`config.mk`:
```
export PLATFORM = ihp-sg13g2
export DESIGN_NAME = fp_add_scheduler
export DESIGN_NICKNAME = d
export VERILOG_FILES = /design/src/rtl/fp_add_scheduler.sv
export SDC_FILE = /design/constraint.sdc
export NUM_CORES = 1
export LEC_CHECK = 0
export ABC_AREA = 1
export BUFFER_PORTS_ARGS = -buffer_cell sg13g2_buf_2
export CELL_PAD_IN_SITES_DETAIL_PLACEMENT = 0
export CELL_PAD_IN_SITES_GLOBAL_PLACEMENT = 1
export CORE_ASPECT_RATIO = 1.75
export CORE_MARGIN = 17
export CORE_UTILIZATION = 32
export CTS_CLUSTER_DIAMETER = 60
export DETAILED_ROUTE_END_ITERATION = 8
export GPL_TIMING_DRIVEN = 0
export PLACE_DENSITY_LB_ADDON = 0.1
export RECOVER_POWER = 25
export SYNTH_ARGS = -nofsm -noshare
export SYNTH_HDL_FRONTEND = slang
export SYNTH_SLANG_ARGS = --single-unit
```
`constraint.sdc`:
```
create_clock -name Clock -period 1.5 [get_ports Clock]
set_clock_uncertainty 0.1 [all_clocks]
set_input_delay 0.15 -clock Clock [delete_from_list [all_inputs] [get_ports Clock]]
set_output_delay 0.15 -clock Clock [all_outputs]
set_load 0.05 [all_outputs]
```
`src/rtl/fp_add_scheduler.sv`:
```
// Round-robin scheduler sharing one multi-cycle FP adder (Go/Done) among NREQ
// requesters; returns each result over a one-hot valid/ready response channel.
module fp_add_scheduler #(
  parameter int NREQ         = 4,
  parameter int EXPBITS      = 8,
  parameter int MANTISSABITS = 23,
  parameter int WIDTH        = 1 + EXPBITS + MANTISSABITS,
  parameter int TIMEOUT      = 64
) (
  input  logic                       Clock,
  input  logic                       Reset,
  input  logic [NREQ-1:0]            ReqValid,
  input  logic [NREQ*WIDTH-1:0]      ReqA,
  input  logic [NREQ*WIDTH-1:0]      ReqB,
  output logic [NREQ-1:0]            ReqReady,
  output logic                       AddGo,
  output logic [WIDTH-1:0]           AddA,
  output logic [WIDTH-1:0]           AddB,
  input  logic                       AddDone,
  input  logic [WIDTH-1:0]           AddResult,
  output logic [NREQ-1:0]            RspValid,
  output logic [WIDTH-1:0]           RspData,
  input  logic [NREQ-1:0]            RspReady,
  output logic                       Busy,
  output logic [$clog2(NREQ)-1:0]    Grant,
  output logic                       TimeoutErr
);

  localparam int GW = $clog2(NREQ);
  localparam int CW = $clog2(TIMEOUT);

  typedef enum logic [1:0] {S_IDLE, S_ISSUE, S_WAIT, S_RESP} state_t;

  state_t            state_q, state_d;
  logic [GW-1:0]     last_grant_q, last_grant_d;
  logic [GW-1:0]     grant_q, grant_d;
  logic [WIDTH-1:0]  add_a_q, add_a_d, add_b_q, add_b_d;
  logic [WIDTH-1:0]  rsp_data_q, rsp_data_d;
  logic [NREQ-1:0]   rsp_valid_q, rsp_valid_d;
  logic              timeout_err_q, timeout_err_d;
  logic [CW-1:0]     cnt_q, cnt_d;

  logic              found;
  logic [GW-1:0]     win;
  logic [WIDTH-1:0]  a_sel, b_sel;

  // Round-robin: first search above the last grant, then wrap from zero.
  always_comb begin
    found = 1'b0;
    win   = '0;
    for (int i = 0; i < NREQ; i++)
      if (!found && ReqValid[i] && (GW'(i) > last_grant_q)) begin
        found = 1'b1;
        win   = GW'(i);
      end
    for (int i = 0; i < NREQ; i++)
      if (!found && ReqValid[i]) begin
        found = 1'b1;
        win   = GW'(i);
      end
  end

  always_comb begin
    a_sel = '0;
    b_sel = '0;
    for (int i = 0; i < NREQ; i++)
      if (GW'(i) == win) begin
        a_sel = ReqA[i*WIDTH +: WIDTH];
        b_sel = ReqB[i*WIDTH +: WIDTH];
      end
  end

  always_comb begin
    state_d       = state_q;
    last_grant_d  = last_grant_q;
    grant_d       = grant_q;
    add_a_d       = add_a_q;
    add_b_d       = add_b_q;
    rsp_data_d    = rsp_data_q;
    rsp_valid_d   = rsp_valid_q;
    timeout_err_d = timeout_err_q;
    cnt_d         = cnt_q;
    ReqReady      = '0;
    unique case (state_q)
      S_IDLE: begin
        if (found) begin
          ReqReady = NREQ'(1) << win;
          add_a_d  = a_sel;
          add_b_d  = b_sel;
          grant_d  = win;
          state_d  = S_ISSUE;
        end
      end
      S_ISSUE: begin
        cnt_d   = '0;
        state_d = S_WAIT;
      end
      S_WAIT: begin
        // Done takes priority over a watchdog expiring in the same cycle.
        if (AddDone) begin
          rsp_data_d  = AddResult;
          rsp_valid_d = NREQ'(1) << grant_q;
          state_d     = S_RESP;
        end else if (cnt_q == CW'(TIMEOUT-1)) begin
          timeout_err_d = 1'b1;
          last_grant_d  = grant_q;
          state_d       = S_IDLE;
        end else begin
          cnt_d = cnt_q + CW'(1);
        end
      end
      S_RESP: begin
        if (RspReady[grant_q]) begin
          rsp_valid_d  = '0;
          last_grant_d = grant_q;
          state_d      = S_IDLE;
        end
      end
      default: state_d = S_IDLE;
    endcase
  end

  always_ff @(posedge Clock) begin
    if (Reset) begin
      state_q       <= S_IDLE;
      last_grant_q  <= GW'(NREQ-1);
      grant_q       <= '0;
      add_a_q       <= '0;
      add_b_q       <= '0;
      rsp_data_q    <= '0;
      rsp_valid_q   <= '0;
      timeout_err_q <= 1'b0;
      cnt_q         <= '0;
    end else begin
      state_q       <= state_d;
      last_grant_q  <= last_grant_d;
      grant_q       <= grant_d;
      add_a_q       <= add_a_d;
      add_b_q       <= add_b_d;
      rsp_data_q    <= rsp_data_d;
      rsp_valid_q   <= rsp_valid_d;
      timeout_err_q <= timeout_err_d;
      cnt_q         <= cnt_d;
    end
  end

  assign AddGo      = (state_q == S_ISSUE);
  assign AddA       = add_a_q;
  assign AddB       = add_b_q;
  assign RspValid   = rsp_valid_q;
  assign RspData    = rsp_data_q;
  assign Busy       = (state_q != S_IDLE);
  assign Grant      = grant_q;
  assign TimeoutErr = timeout_err_q;

endmodule

```
## Word level (Yosys, flattened, before mapping)

Index checks and enable logic that the tools add are counted.

| operators by class | value |
|---|---|
| $add $sub $neg | 1 |
| magnitude comparators | 4 |
| equality and inequality tests | 14 |
| shifts and indexed selects | 2 |
| mux-type cells | 41 |
| bitwise gates (word level) | 1 |
| reduce and logical (&&, ||, !) cells | 27 |

Operators with widths:

| kind | number |
|---|---|
| 32-bit 2-to-1 mux | 8 |
| 2-bit 2-to-1 mux | 13 |
| 4-bit 2-to-1 mux | 4 |
| 6-bit 2-to-1 mux | 2 |
| 2-bit inequality test (second input constant) | 6 |
| 6-bit case mux with 2 select lines | 1 |
| 3-bit AND reduction | 4 |
| 1-bit logical AND | 9 |
| 1-bit 2-to-1 mux | 9 |
| 2-bit case mux with 4 select lines | 1 |
| 4-bit case mux with 2 select lines | 1 |
| 1-bit by 2-bit left shift with 4-bit output (first input constant) | 2 |
| 6-bit by 1-bit adder with 6-bit output (second input constant) | 1 |
| 6-bit == test (second input constant) | 1 |
| 1-bit logical NOT | 6 |
| 2-bit nonzero test | 3 |
| 2-bit == test (first input constant) | 2 |
| 2-bit == test (second input constant) | 2 |
| 2-bit greater-than comparator (first input constant) | 2 |
| 2-bit logical NOT | 2 |
| 2-bit case mux with 2 select lines | 1 |
| 2-bit AND reduction | 2 |
| 4-bit AND reduction | 1 |
| 2-bit by 3-bit less-than comparator with 1-bit output (second input constant) | 1 |
| other kinds (6) | 6 |

| storage, ports and cells | value |
|---|---|
| register bits after elaboration | 113 |
| input bits | 299 |
| output and inout bits | 109 |
| logic and storage cells | 99 |

## Longest topological paths before layout

Gate-level depths: netlist of run 1.

| logic depth | value |
|---|---|
| depth after elaboration | 28 |
| mapped depth | 18 |
| gate-level depth less buffers | 14 |

## Least setup slack after synthesis of run 1

OpenSTA, ideal clock, no wires.

| path | value |
|---|---|
| path kind | register to output |
| from | register last_grant_q[1] |
| to | output port ReqReady[2] |
| arrival time | 1.479 ns |
| data required time | 1.250 ns |
| slack | -0.229 ns |
| cell stages (with the launch flop) | 15 |
| buffers on the path | 4 |
| cell sequence | dfrbpq_1 > inv_4 > nand2_2 > nand3_1 > nand3_1 > nor2_1 > nand2_1 > nand2b_1 > buf_4 > inv_2 > nand2_2 > buf_8 > buf_4 > buf_8 > nor3_1 |

| between the ends | value |
|---|---|
| longest elaborated chain between the ends | 26 |
| elaborated cells between the ends (all ways) | 35 |
| those cells by class | 3 x order compare; 1 x shift; 16 x mux; 15 x reduce/logical |

RTL lines:

| item | line | RTL |
|---|---|---|
| start, declared | 35 | `logic [GW-1:0] last_grant_q, last_grant_d;` |
| start signal, assigned | 126 | `last_grant_q <= GW'(NREQ-1);` |
| start signal, assigned | 136 | `last_grant_q <= last_grant_d;` |
| 1-bit by 2-bit greater-than comparator with 1-bit output | 52 | `if (!found && ReqValid[i] && (GW'(i) > last_grant_q)) begin` |
| 1-bit logical AND | 52 |  |
| 1-bit 2-to-1 mux | 52 |  |
| 1-bit logical NOT | 52 |  |
| 1-bit logical AND (2 in a row) | 52 |  |
| 1-bit 2-to-1 mux | 52 |  |
| 1-bit logical NOT | 52 |  |
| 1-bit logical AND (2 in a row) | 52 |  |
| (+8 left out) | - |  |
| 1-bit logical AND | 57 | `if (!found && ReqValid[i]) begin` |
| 1-bit 2-to-1 mux | 57 |  |
| 1-bit logical NOT | 57 |  |
| 1-bit logical AND | 57 |  |
| 2-bit 2-to-1 mux | 57 |  |
| 1-bit by 2-bit left shift with 4-bit output | 87 | `ReqReady = NREQ'(1) << win;` |
| 4-bit 2-to-1 mux * | 86 | `if (found) begin` |
| 4-bit 2-to-1 mux * | 84 | `unique case (state_q)` |
| end, declared | 15 | `output logic [NREQ-1:0] ReqReady,` |

Every way passes the cells marked *; elsewhere a longest branch is shown, timed or not.

## Worst setup path in the final report of run 1

| path | value |
|---|---|
| from | register last_grant_q[1] |
| to | output port ReqReady[3] |

The elaborated chain is that of the path after synthesis.

==> results of run 1 <==
==> logic make-up (layout without fill, tap and decap cells) <==
| kind of cell | after synthesis | count (layout) | synth area share (%) |
|---|---|---|---|
| other | 1 | 113 | 0.0529 |
| flip-flops | 113 | 113 | 40.4 |
| AND/OR/NAND/NOR | 527 | 527 | 34.8 |
| AO/OA/AOI/OAI | 185 | 185 | 12.3 |
| buffers and inverters | 212 | 1088 | 12.5 |
==> state kept, by name, indices dropped and copies added, names as in the netlist <==
name,cells
AddB,32
TimeoutErr,1
state_q,2
RspValid,4
cnt_q,6
AddA,32
Grant,2
last_grant_q,2
RspData,32
==> per-stage QoR <==
step,instance area [um2],utilization (%),cells,setup TNS (ns)
global placement,18200,43.5,1556,-16.05
floorplan,14500,-,1150,-0.00895
global route,27400,65.5,2026,-40.01
detailed placement,18800,44.9,1635,-54.08
CTS,26200,62.6,2001,-23.04
finish,27400,65.5,2026,-33.33
==> cell type report <==
class,instances,area [um2],share of cell area (%)
clock inverter,15,81.6,0.298
multi-input combinational,712,6830,24.9
tie,113,820,2.99
sequential,113,5540,20.2
timing repair buffer,818,10500,38.4
clock buffer,49,1500,5.48
inverter,125,706,2.57
buffer,81,1420,5.17
==> worst max path at each step <==
stage                    start          end  slack (ns)  cells past startpoint
2_1_floorplan  last_grant_q[1]  ReqReady[2]      -0.009                     14
3_3_place_gp       ReqValid[2]     AddA[23]       -0.36                     13
3_5_place_dp       ReqValid[1]     AddA[23]       -0.81                     19
4_1_cts        last_grant_q[1]  ReqReady[3]       -0.53                     15
5_1_grt        last_grant_q[1]  ReqReady[3]       -0.71                     15
6_report       last_grant_q[1]  ReqReady[3]       -0.58                     15
==> what timing repair did <==
item / in CTS / in global routing
endpoints found under the setup margin: 109 / 107
pin swaps: 23 / 40
resized for setup: 232 / 157
hold buffers: 228 / 0
setup buffers: 79 / 44
hold endpoints to repair: 97 / 0
==> layer usage <==
layer / global-route usage [%] / vias to the layer above
Metal1: - / 5391
Metal2: 36.2 / 5077
Metal3: 20.9 / 482
Metal4: 1.52 / 5
Metal5: 0 / -
==> synth_stat cells, drive strengths merged <==
cell,n
nand3,175
nor2b,172
a21oi,143
inv,125
dfrbpq,113
buf,87
nand2,57
nor2,56
nand4,52
o21ai,40
nor3,11
a21o,1
a22oi,1
and2,1
and3,1
nand2b,1
nor4,1
tiehi,1
==> placed cells by master, fill, tap and decap left out, drive strengths merged <==
cell / instances
nor3: 11
a21oi: 143
dlygate4sd3: 228
buf: 720
and2: 1
o21ai: 40
dfrbpq: 113
and3: 1
a21o: 1
a22oi: 1
tiehi: 113
nand4: 52
inv: 140
nand2: 57
nor2: 56
nand3: 175
nand2b: 1
nor2b: 172
nor4: 1
==> power groups by stage <==
stage / clock network, W / logic, W / registers [W]
CTS: 0.00456 / 0.0123 / 0.00593
global placement: 0 / 0.00908 / 0.00591
finish: 0.00453 / 0.0139 / 0.00595
floorplan: 0 / 0.00446 / 0.00758
detailed placement: 0 / 0.00959 / 0.00596
global route: 0.00476 / 0.0146 / 0.00604
==> worst register-to-register path: cells and delay by family, from the launching register on <==
family	cells	stage delay, ns
and+or+nand+nor	11	0.82
DFF	1	0.19
buffers and inverters	10	0.87
==> results.tsv, run 1 <==
metric	value	unit
fin_hold_ws	-0.00216	ns
cts_num_sinks	113	
dr_wl_metal4	4.25	mm
setup_violations	70	
tightestPinTransition	0.254	ns
taps	0	
r2r_cells	21	
numPortBuffers	406	
wl	64.1	mm
n_antenna_cell	0	
hold-path-endpoint	AddA[17]	
hold_violations	1	
grt_max_degree	17	
die_w	190	um
avgViaCountPerCell	5.41	
p_seq_share	24.5	%
cp_top_family	simple AND/OR/NAND/NOR gates	
avgSynthCellArea	13.2	um2
grt_setup_unrepaired	true	
cp.arrival	1.83	ns
max-cap-violations	0	
ys_warn_count	1	
cts_root_buf	buf_8	
path_clk_slew	0.02	ns
htreeDepth	5	
die_area	58600	um2
switching_share	36.4	%
syn_to_final_growth	100	%
antenna_left	0	
fmax	480	MHz
switchingPower	0.00885	W
design.portCount	408	
worst_hold_startpoint	ReqA[113]	
rows	71	
status	finished, violations left	
final_nets	2312	
worstReg2RegStart	last_grant_q[1]	
p_leak	1190	nW
yosys.area.top_type	dfrbpq_1	
slew_headroom	89.9	%
syn_inst	1038	
slew_viol_final	0	
r2r_end	AddB[30]	
path_buf_inv	7	
worstSetupStartpointType	flip-flop	
grtUsageTotal	14.2	%
numCtsBuffers	49	
p_comb_share	56.9	%
yosys-top-cells-area	dfrbpq_1, nand3_1, nor2b_1, a21oi_1, inv_1	
wl_metal3	26.6	mm
synthesis.area	13700	um2
drv_fanout	1	
hpwl	48.0	mm
cts_buffer_depth	3	
wl_per_cell	31.7	um
globalplace.congestion	0.599	
initial_core_util	32.7	%
grt.overflow.total	0	
drive_above_1_share	35.0	%
yosysSeqAreaShare	40.4	%
violations	negative hold slack, max-fanout violations, negative setup slack	
netlist.area_leader.share	40.4	%
preCtsSetupSlack	-0.813	ns
powerDensity	887	nW/um2
cp_max_fo	4	
ff2ff_setup_slack	-0.58	ns
drt_iter0_markers	861	
critPathMaxStageDelay	0.19	ns
wirelength_metal2	33.3	mm
insertion_delay	0.38	ns
drc	0	
ir_drop	0.0140	V
period_share	139	%
tritoncts	done	
vias	10955	
first_pass_iters	5	
grt_pass1_vias	10992	
p_clk_share	18.6	%
die_h	308	um
fp.coreArea	41900	um2
antenna_found_initial	0	
num-fill-cells	2132	
synth_cell_type_count	26	
whs_path_depth	5	
hold_path.class	input port to flip-flop	
synth_seq_cells	113	
crit_type	flip-flop to primary output	
routed.top_layer	Metal5	
slowest_stage	dfrbpq_2	
crit_chain	inv_4 -> nand2_2 -> nand3_1 -> nand4_1 -> buf_2 -> nor2_2 -> nand3_1 -> buf_4 -> nand2_2 -> nand2_2 -> buf_16 -> buf_16 -> buf_16 -> nor2_2 -> buf_8	
layout_min_cycle_time	2.08	ns
power	0.0243	W
p_int	0.0155	W
crit_path_end_kind	primary output	
grt_pass1_wl	89.0	mm
setup_slack	-0.585	ns
crit_required	1.25	ns
(Power assumes the default switching activity.)
==> run 2, diff against run 1 <==
--- a/config.mk
+++ b/config.mk
@@ -5,13 +5,12 @@
 export SDC_FILE = /design/constraint.sdc
 export NUM_CORES = 1
 export LEC_CHECK = 0
-export ABC_AREA = 1
 export BUFFER_PORTS_ARGS = -buffer_cell sg13g2_buf_2
 export CELL_PAD_IN_SITES_DETAIL_PLACEMENT = 0
 export CELL_PAD_IN_SITES_GLOBAL_PLACEMENT = 1
 export CORE_ASPECT_RATIO = 1.75
 export CORE_MARGIN = 17
-export CORE_UTILIZATION = 32
+export CORE_UTILIZATION = 31
 export CTS_CLUSTER_DIAMETER = 60
 export DETAILED_ROUTE_END_ITERATION = 8
 export GPL_TIMING_DRIVEN = 0
==> run 2 against run 1 <==
  * The run ends with max-fanout violations, negative setup slack unresolved
  * Register-to-register slack better by 0.47 ns
  * Clock power barely moved
  * Design area is 12% lower
  * Critical path depth shrank 6
  * Critical path type is now flip-flop to flip-flop
  * Largest cell class unchanged
==> results.tsv, run 2 <==
metric	value	unit	change
antenna_found_initial	0		unchanged
first_pass_iters	4		was 5
wl_metal3	22.8	mm	was 26.6 mm
layout_min_cycle_time	1.61	ns	was 2.08 ns
drc	0		unchanged
hold_violations	0		was 1
tritoncts	done		unchanged
status	finished, violations left		unchanged
cp_top_family	compound AO/OA/AOI/OAI gates		was simple AND/OR/NAND/NOR gates
numPortBuffers	403		was 406
grt_pass1_wl	73.4	mm	was 89.0 mm
powerDensity	553	nW/um2	was 887 nW/um2
taps	0		unchanged
most-common-layout-cells	buf_2, dlygate4sd3_1, a221oi_1		was buf_2, dlygate4sd3_1, nand3_1
cts_root_buf	buf_8		unchanged
power	0.0133	W	was 0.0243 W
slowest_stage	a221oi_1		was dfrbpq_2
die_w	178	um	was 190 um
vias	9471		was 10955
critPathMaxStageDelay	0.27	ns	was 0.19 ns
num-fill-cells	1647		was 2132
worstSetupStartpointType	flip-flop		unchanged
grt_setup_unrepaired	true		unchanged
netlist.area_leader.share	48.9	%	was 40.4%
synth_seq_cells	113		unchanged
avgViaCountPerCell	5.80		was 5.41
dr_wl_metal4	5.04	mm	was 4.25 mm
initial_core_util	31.5	%	was 32.7%
crit_chain	buf_8 -> and2_1 -> o21ai_1 -> nand2_2 -> buf_8 -> buf_8 -> buf_1 -> a221oi_1 -> a221oi_1		was inv_4 -> nand2_2 -> nand3_1 -> nand4_1 -> buf_2 -> nor2_2 -> nand3_1 -> buf_4 -> nand2_2 -> nand2_2 -> buf_16 -> buf_16 -> buf_16 -> nor2_2 -> buf_8
fmax	620	MHz	was 480 MHz
cts_buffer_depth	3		unchanged
crit_required	1.61	ns	was 1.25 ns
ir_drop	0.00928	V	was 0.0140 V
cp_common_cell	buf_8		
die_h	287	um	was 308 um
period_share	108	%	was 139%
wl	54.8	mm	was 64.1 mm
path_clk_slew	0.02	ns	about the same
yosysSeqAreaShare	48.9	%	was 40.4%
numCtsBuffers	49		unchanged
avgSynthCellArea	16.8	um2	was 13.2 um2
cp.arrival	1.73	ns	was 1.83 ns
yosys_most_used_dff	dfrbpq_1		unchanged
fp.coreArea	35900	um2	was 41900 um2
cp_max_fo	8		was 4
setup_slack	-0.114	ns	was -0.585 ns
syn_inst	672		was 1038
slew_headroom	88.6	%	was 89.9%
rows	66		was 71
hpwl	36.0	mm	was 48.0 mm
die_area	51200	um2	was 58600 um2
wirelength_metal2	26.9	mm	was 33.3 mm
yosys-top-cells-area	dfrbpq_1, a221oi_1, a22oi_1, nand2_1, a21oi_1		was dfrbpq_1, nand3_1, nor2b_1, a21oi_1, inv_1
fin_hold_ws	0.0363	ns	was -0.00216 ns
cts_num_sinks	113		unchanged
preCtsSetupSlack	-0.695	ns	was -0.813 ns
hold_path.class	input port to flip-flop		unchanged
p_leak	1030	nW	was 1190 nW
grt_pass1_vias	9457		was 10992
synth_cell_type_count	27		was 26
grt.overflow.total	0		unchanged
crit_type	flip-flop to flip-flop		was flip-flop to primary output
final_nets	1918		was 2312
wl_per_cell	33.6	um	was 31.7 um
slew_viol_final	0		unchanged
ys_warn_count	1		unchanged
syn_to_final_growth	112	%	was 100%
ys_top_cells_by_count	a221oi_1, dfrbpq_1, nand2_1, inv_1, a22oi_1		was nand3_1, nor2b_1, a21oi_1, inv_1, dfrbpq_1
globalplace.congestion	0.628		was 0.599
synth_most_common_cell	a221oi_1		was nand3_1
grt_max_degree	17		unchanged
n_antenna_cell	0		unchanged
insertion_delay	0.37	ns	was 0.38 ns
tightestPinTransition	0.285	ns	was 0.254 ns
htreeDepth	5		unchanged
violations	max-fanout violations, negative setup slack		was negative hold slack, max-fanout violations, negative setup slack
drv_fanout	1		unchanged
crit_path_end_kind	flip-flop		was primary output
grtUsageTotal	13.1	%	was 14.2%
setup_violations	1		was 70
antenna_left	0		unchanged
drt_iter0_markers	831		was 861
path_buf_inv	4		was 7
max-cap-violations	0		unchanged
design.portCount	408		unchanged
layout_commonest_cell	buf_2		unchanged
yosys.area.top_type	dfrbpq_1		unchanged
drive_above_1_share	32.0	%	was 35.0%
synthesis.area	11300	um2	was 13700 um2
run 2: cell type report:
type                       instances  area (um2)  share of cell area (%)
clock buffer                      49        1500                    6.26
timing repair buffer             788        9930                    41.3
multi-input combinational        411        4500                    18.7
clock inverter                    15        81.6                   0.340
tie                              113         820                    3.41
inverter                          72         394                    1.64
sequential                       113        5540                    23.1
buffer                            71        1250                    5.21
run 2: stage by stage:
stage | utilization (%) | cell area (um2) | cells | setup TNS (ns)
5_1_grt | 66.9 | 24000 | 1632 | -1.08
6_report | 66.9 | 24000 | 1632 | -0.114
4_1_cts | 63.4 | 22800 | 1594 | 0
2_1_floorplan | - | 12100 | 784 | 0
3_3_place_gp | 44.0 | 15800 | 1187 | 0
3_5_place_dp | 45.3 | 16300 | 1254 | -38.56
run 2: path summary, 6_finish.rpt:
kind / cells past startpoint / start / slack (ns) / to
worst min-delay path: 5 / ReqValid[1] / 0.04 / Grant[0]
worst max register to register: 9 / last_grant_q[0] / -0.11 / AddA[2]
worst max-delay path: 9 / last_grant_q[0] / -0.11 / AddA[2]
worst min register to register: 2 / RspData[17] / 0.19 / RspData[17]
run 2: worst reg2reg max path, delay by kind of cell, from the launching register on:
kind	cells	stage delay [ns]
buffers and inverters	4	0.41
DFF	1	0.19
and+or+nand+nor	2	0.19
AOI/OAI and AO/OA	3	0.57
run 2: repair_timing:
item | in CTS | in global routing
setup buffers | 14 | 18
hold buffers | 266 | 24
setup endpoints to repair | 87 | 89
endpoints found under the hold margin | 99 | 24
gates resized for setup | 103 | 83
pin swaps | 15 | 53
run 2: metal layers:
metal / vias up / track usage [%] / share of wire, %
Metal5: - / 0 / 0.16
Metal4: 8 / 1.67 / 9.2
Metal3: 572 / 19.9 / 42
Metal2: 4447 / 32.3 / 49
Metal1: 4444 / - / -
run 2: cell families after synthesis:
logic type	synth area share (%)
AO/OA/AOI/OAI	28.2
multiplexers	0.321
AND/OR/NAND/NOR	10.8
buffers and inverters	11.7
other	0.0641
flip-flops	48.9
run 2: report_power, final:
part,switching (W),internal [W]
combinational,0.00215,0.00182
clock,0.00131,0.00319
sequential,0.000155,0.00467
==> run 3, diff against run 2 <==
--- a/config.mk
+++ b/config.mk
@@ -16,6 +16,7 @@
 export GPL_TIMING_DRIVEN = 0
 export PLACE_DENSITY_LB_ADDON = 0.1
 export RECOVER_POWER = 25
+export REMOVE_ABC_BUFFERS = 1
 export SYNTH_ARGS = -nofsm -noshare
 export SYNTH_HDL_FRONTEND = slang
 export SYNTH_SLANG_ARGS = --single-unit
==> run 3 against run 2 <==
  * The flow finishes with violations (max-fanout violations)
  * Clock-buffer cell count is the same
  * Register-to-register slack gained 0.17 ns
  * Sequential share of layout area increased by 1.2 points
  * Critical path type unchanged
  * Critical endpoint is now AddA[25]
==> results.tsv, run 3 (same netlist as run 2, synthesis figures left out) <==
metric	value	unit	change
status	finished, violations left		unchanged
violations	max-fanout violations		was max-fanout violations, negative setup slack
slowest_stage	dfrbpq_2		was a221oi_1
cp_max_fo	8		unchanged
tritoncts	done		unchanged
crit_type	flip-flop to flip-flop		unchanged
p_clk_share	34.8	%	was 33.8%
ir_drop	0.0126	V	was 0.00928 V
crit_chain	buf_8 -> or2_2 -> a21o_2 -> buf_8 -> buf_4 -> buf_4 -> buf_8 -> a221oi_1 -> a221oi_1		was buf_8 -> and2_1 -> o21ai_1 -> nand2_2 -> buf_8 -> buf_8 -> buf_1 -> a221oi_1 -> a221oi_1
slew_headroom	89.6	%	was 88.6%
dpl_cell_area	15700	um2	was 16300 um2
tightestPinTransition	0.260	ns	was 0.285 ns
globalplace.congestion	0.567		was 0.628
final_nets	1876		was 1918
path_clk_slew	0.02	ns	about the same
r2r_cells	9		unchanged
ff2ff_setup_slack	0.06	ns	was -0.11 ns
initial_core_util	31.5	%	unchanged
p_leak	1050	nW	was 1030 nW
cts_num_sinks	113		unchanged
die_w	178	um	unchanged
hold_violations	0		unchanged
wl	49.3	mm	was 54.8 mm
numCtsBuffers	49		unchanged
max-cap-violations	0		unchanged
vias	9073		was 9471
final_cells	1590		was 1632
power	0.0129	W	was 0.0133 W
p_comb_share	27.9	%	was 29.9%
slew_viol_final	0		unchanged
antenna_left	0		unchanged
whs_path_depth	3		was 5
switching_share	26.8	%	was 27.2%
rows	66		unchanged
crit_end	AddA[25]		was AddA[2]
avgViaCountPerCell	5.71		was 5.80
path_buf_inv	5		was 4
cp.depth	9		unchanged
grt_pass1_wl	68.6	mm	was 73.4 mm
hpwl	34.8	mm	was 36.0 mm
cp_common_cell	buf_8		unchanged
die_area	51200	um2	unchanged
cp.arrival	1.57	ns	was 1.73 ns
worstReg2RegStart	state_q[0]		was last_grant_q[0]
critPathMaxStageDelay	0.20	ns	was 0.27 ns
r2r_end	AddA[25]		was AddA[2]
startpoint	state_q[0]		was last_grant_q[0]
grt_pass1_vias	8732		was 9457
crit_required	1.63	ns	was 1.61 ns
final_cell_area	22800	um2	was 24000 um2
insertion_delay	0.37	ns	about the same
switchingPower	0.00346	W	was 0.00362 W
cp_top_family	buffers and inverters		was compound AO/OA/AOI/OAI gates
design.portCount	408		unchanged
powerDensity	565	nW/um2	was 553 nW/um2
die_h	287	um	unchanged
syn_to_final_growth	101	%	was 112%
setup_violations	0		was 1
dp.cells	1224		was 1254
p_int	0.00944	W	was 0.00967 W
htreeDepth	5		unchanged
cts_root_buf	buf_8		unchanged
grtUsageTotal	12.1	%	was 13.1%
setup_tns	0	ns	was -0.114 ns
period_share	96.0	%	was 108%
fmax	694	MHz	was 620 MHz
worstSetupStartpointType	flip-flop		unchanged
numPortBuffers	407		was 403
drive_above_1_share	31.5	%	was 32.0%
antenna_found_initial	0		unchanged
cts_buffer_depth	3		unchanged
n_antenna_cell	0		unchanged
grt_setup_unrepaired	true		unchanged
first_pass_iters	5		was 4
hold_path.class	input port to flip-flop		unchanged
fp.coreArea	35900	um2	unchanged
crit_path_end_kind	flip-flop		unchanged
fin_hold_ws	0.00494	ns	was 0.0363 ns
wl_per_cell	31.0	um	was 33.6 um
layout_commonest_cell	buf_2		unchanged
grt.overflow.total	0		unchanged
p_seq_share	37.3	%	was 36.3%
drv_fanout	1		unchanged
taps	0		unchanged
layout_min_cycle_time	1.44	ns	was 1.61 ns
grt_max_degree	17		unchanged
drc	0		unchanged
drt_iter0_markers	815		was 831
most-common-layout-cells	buf_2, dlygate4sd3_1, a221oi_1		unchanged
[run 3: power by group through the flow]
stage / Sequential, W / Combinational [W] / Clock [W]
after detailed placement: 0.00483 / 0.00272 / 0
after global placement: 0.00485 / 0.00270 / 0
after CTS: 0.00481 / 0.00332 / 0.00452
after floorplan: 0.00552 / 0.000915 / 0
final: 0.00481 / 0.00359 / 0.00448
after global routing: 0.00485 / 0.00382 / 0.00469
[run 3: layout make-up]
class                      count  area, um2
clock buffer                  49       1500
tie                          113        820
sequential                   113       5540
fill                        1804      13100
clock inverter                15       81.6
multi-input combinational    411       4510
timing repair buffer         817       9960
inverter                      72        392
[run 3: timing repair]
item / CTS / global route
setup endpoints to repair: 97 / 82
setup buffers: 10 / 13
pin swaps: 9 / 28
endpoints found under the hold margin: 97 / 25
gates resized for setup: 106 / 70
hold buffers: 259 / 25
[run 3: how the worst min path moves through the flow]
stage	slack, ns	end	from
floorplan	0.10	Grant[1]	Reset
global placement	0.17	TimeoutErr	TimeoutErr
detailed placement	0.19	RspData[2]	RspData[2]
CTS	-0.06	AddA[30]	ReqA[62]
global route	0.001	AddB[29]	ReqB[93]
finish	0.005	AddB[2]	ReqB[98]
[run 3: worst reg2reg max path: cells and delay by family (launching register included)]
kind                   cells  stage delay (ns)
buffers and inverters      5             0.45
AO/OA/AOI/OAI              3             0.42
flip-flops                 1             0.20
AND/OR/NAND/NOR            1             0.14
[run 3: through the flow]
stage / util (%) / setup WS [ns]
4_1_cts: 61.1 / -0.0286
3_3_place_gp: 41.5 / -2.68
6_report: 63.5 / 0.0597
5_1_grt: 63.5 / -0.0323
2_1_floorplan: - / -0.974
3_5_place_dp: 43.6 / -0.768
[run 3: per-layer routing]
metal	track usage, %	vias to the layer above	wire (um)
Metal2	32.3	4234	25900
Metal5	0	-	26
Metal4	0.586	4	3770
Metal3	17.2	484	19700
Metal1	-	4351	-
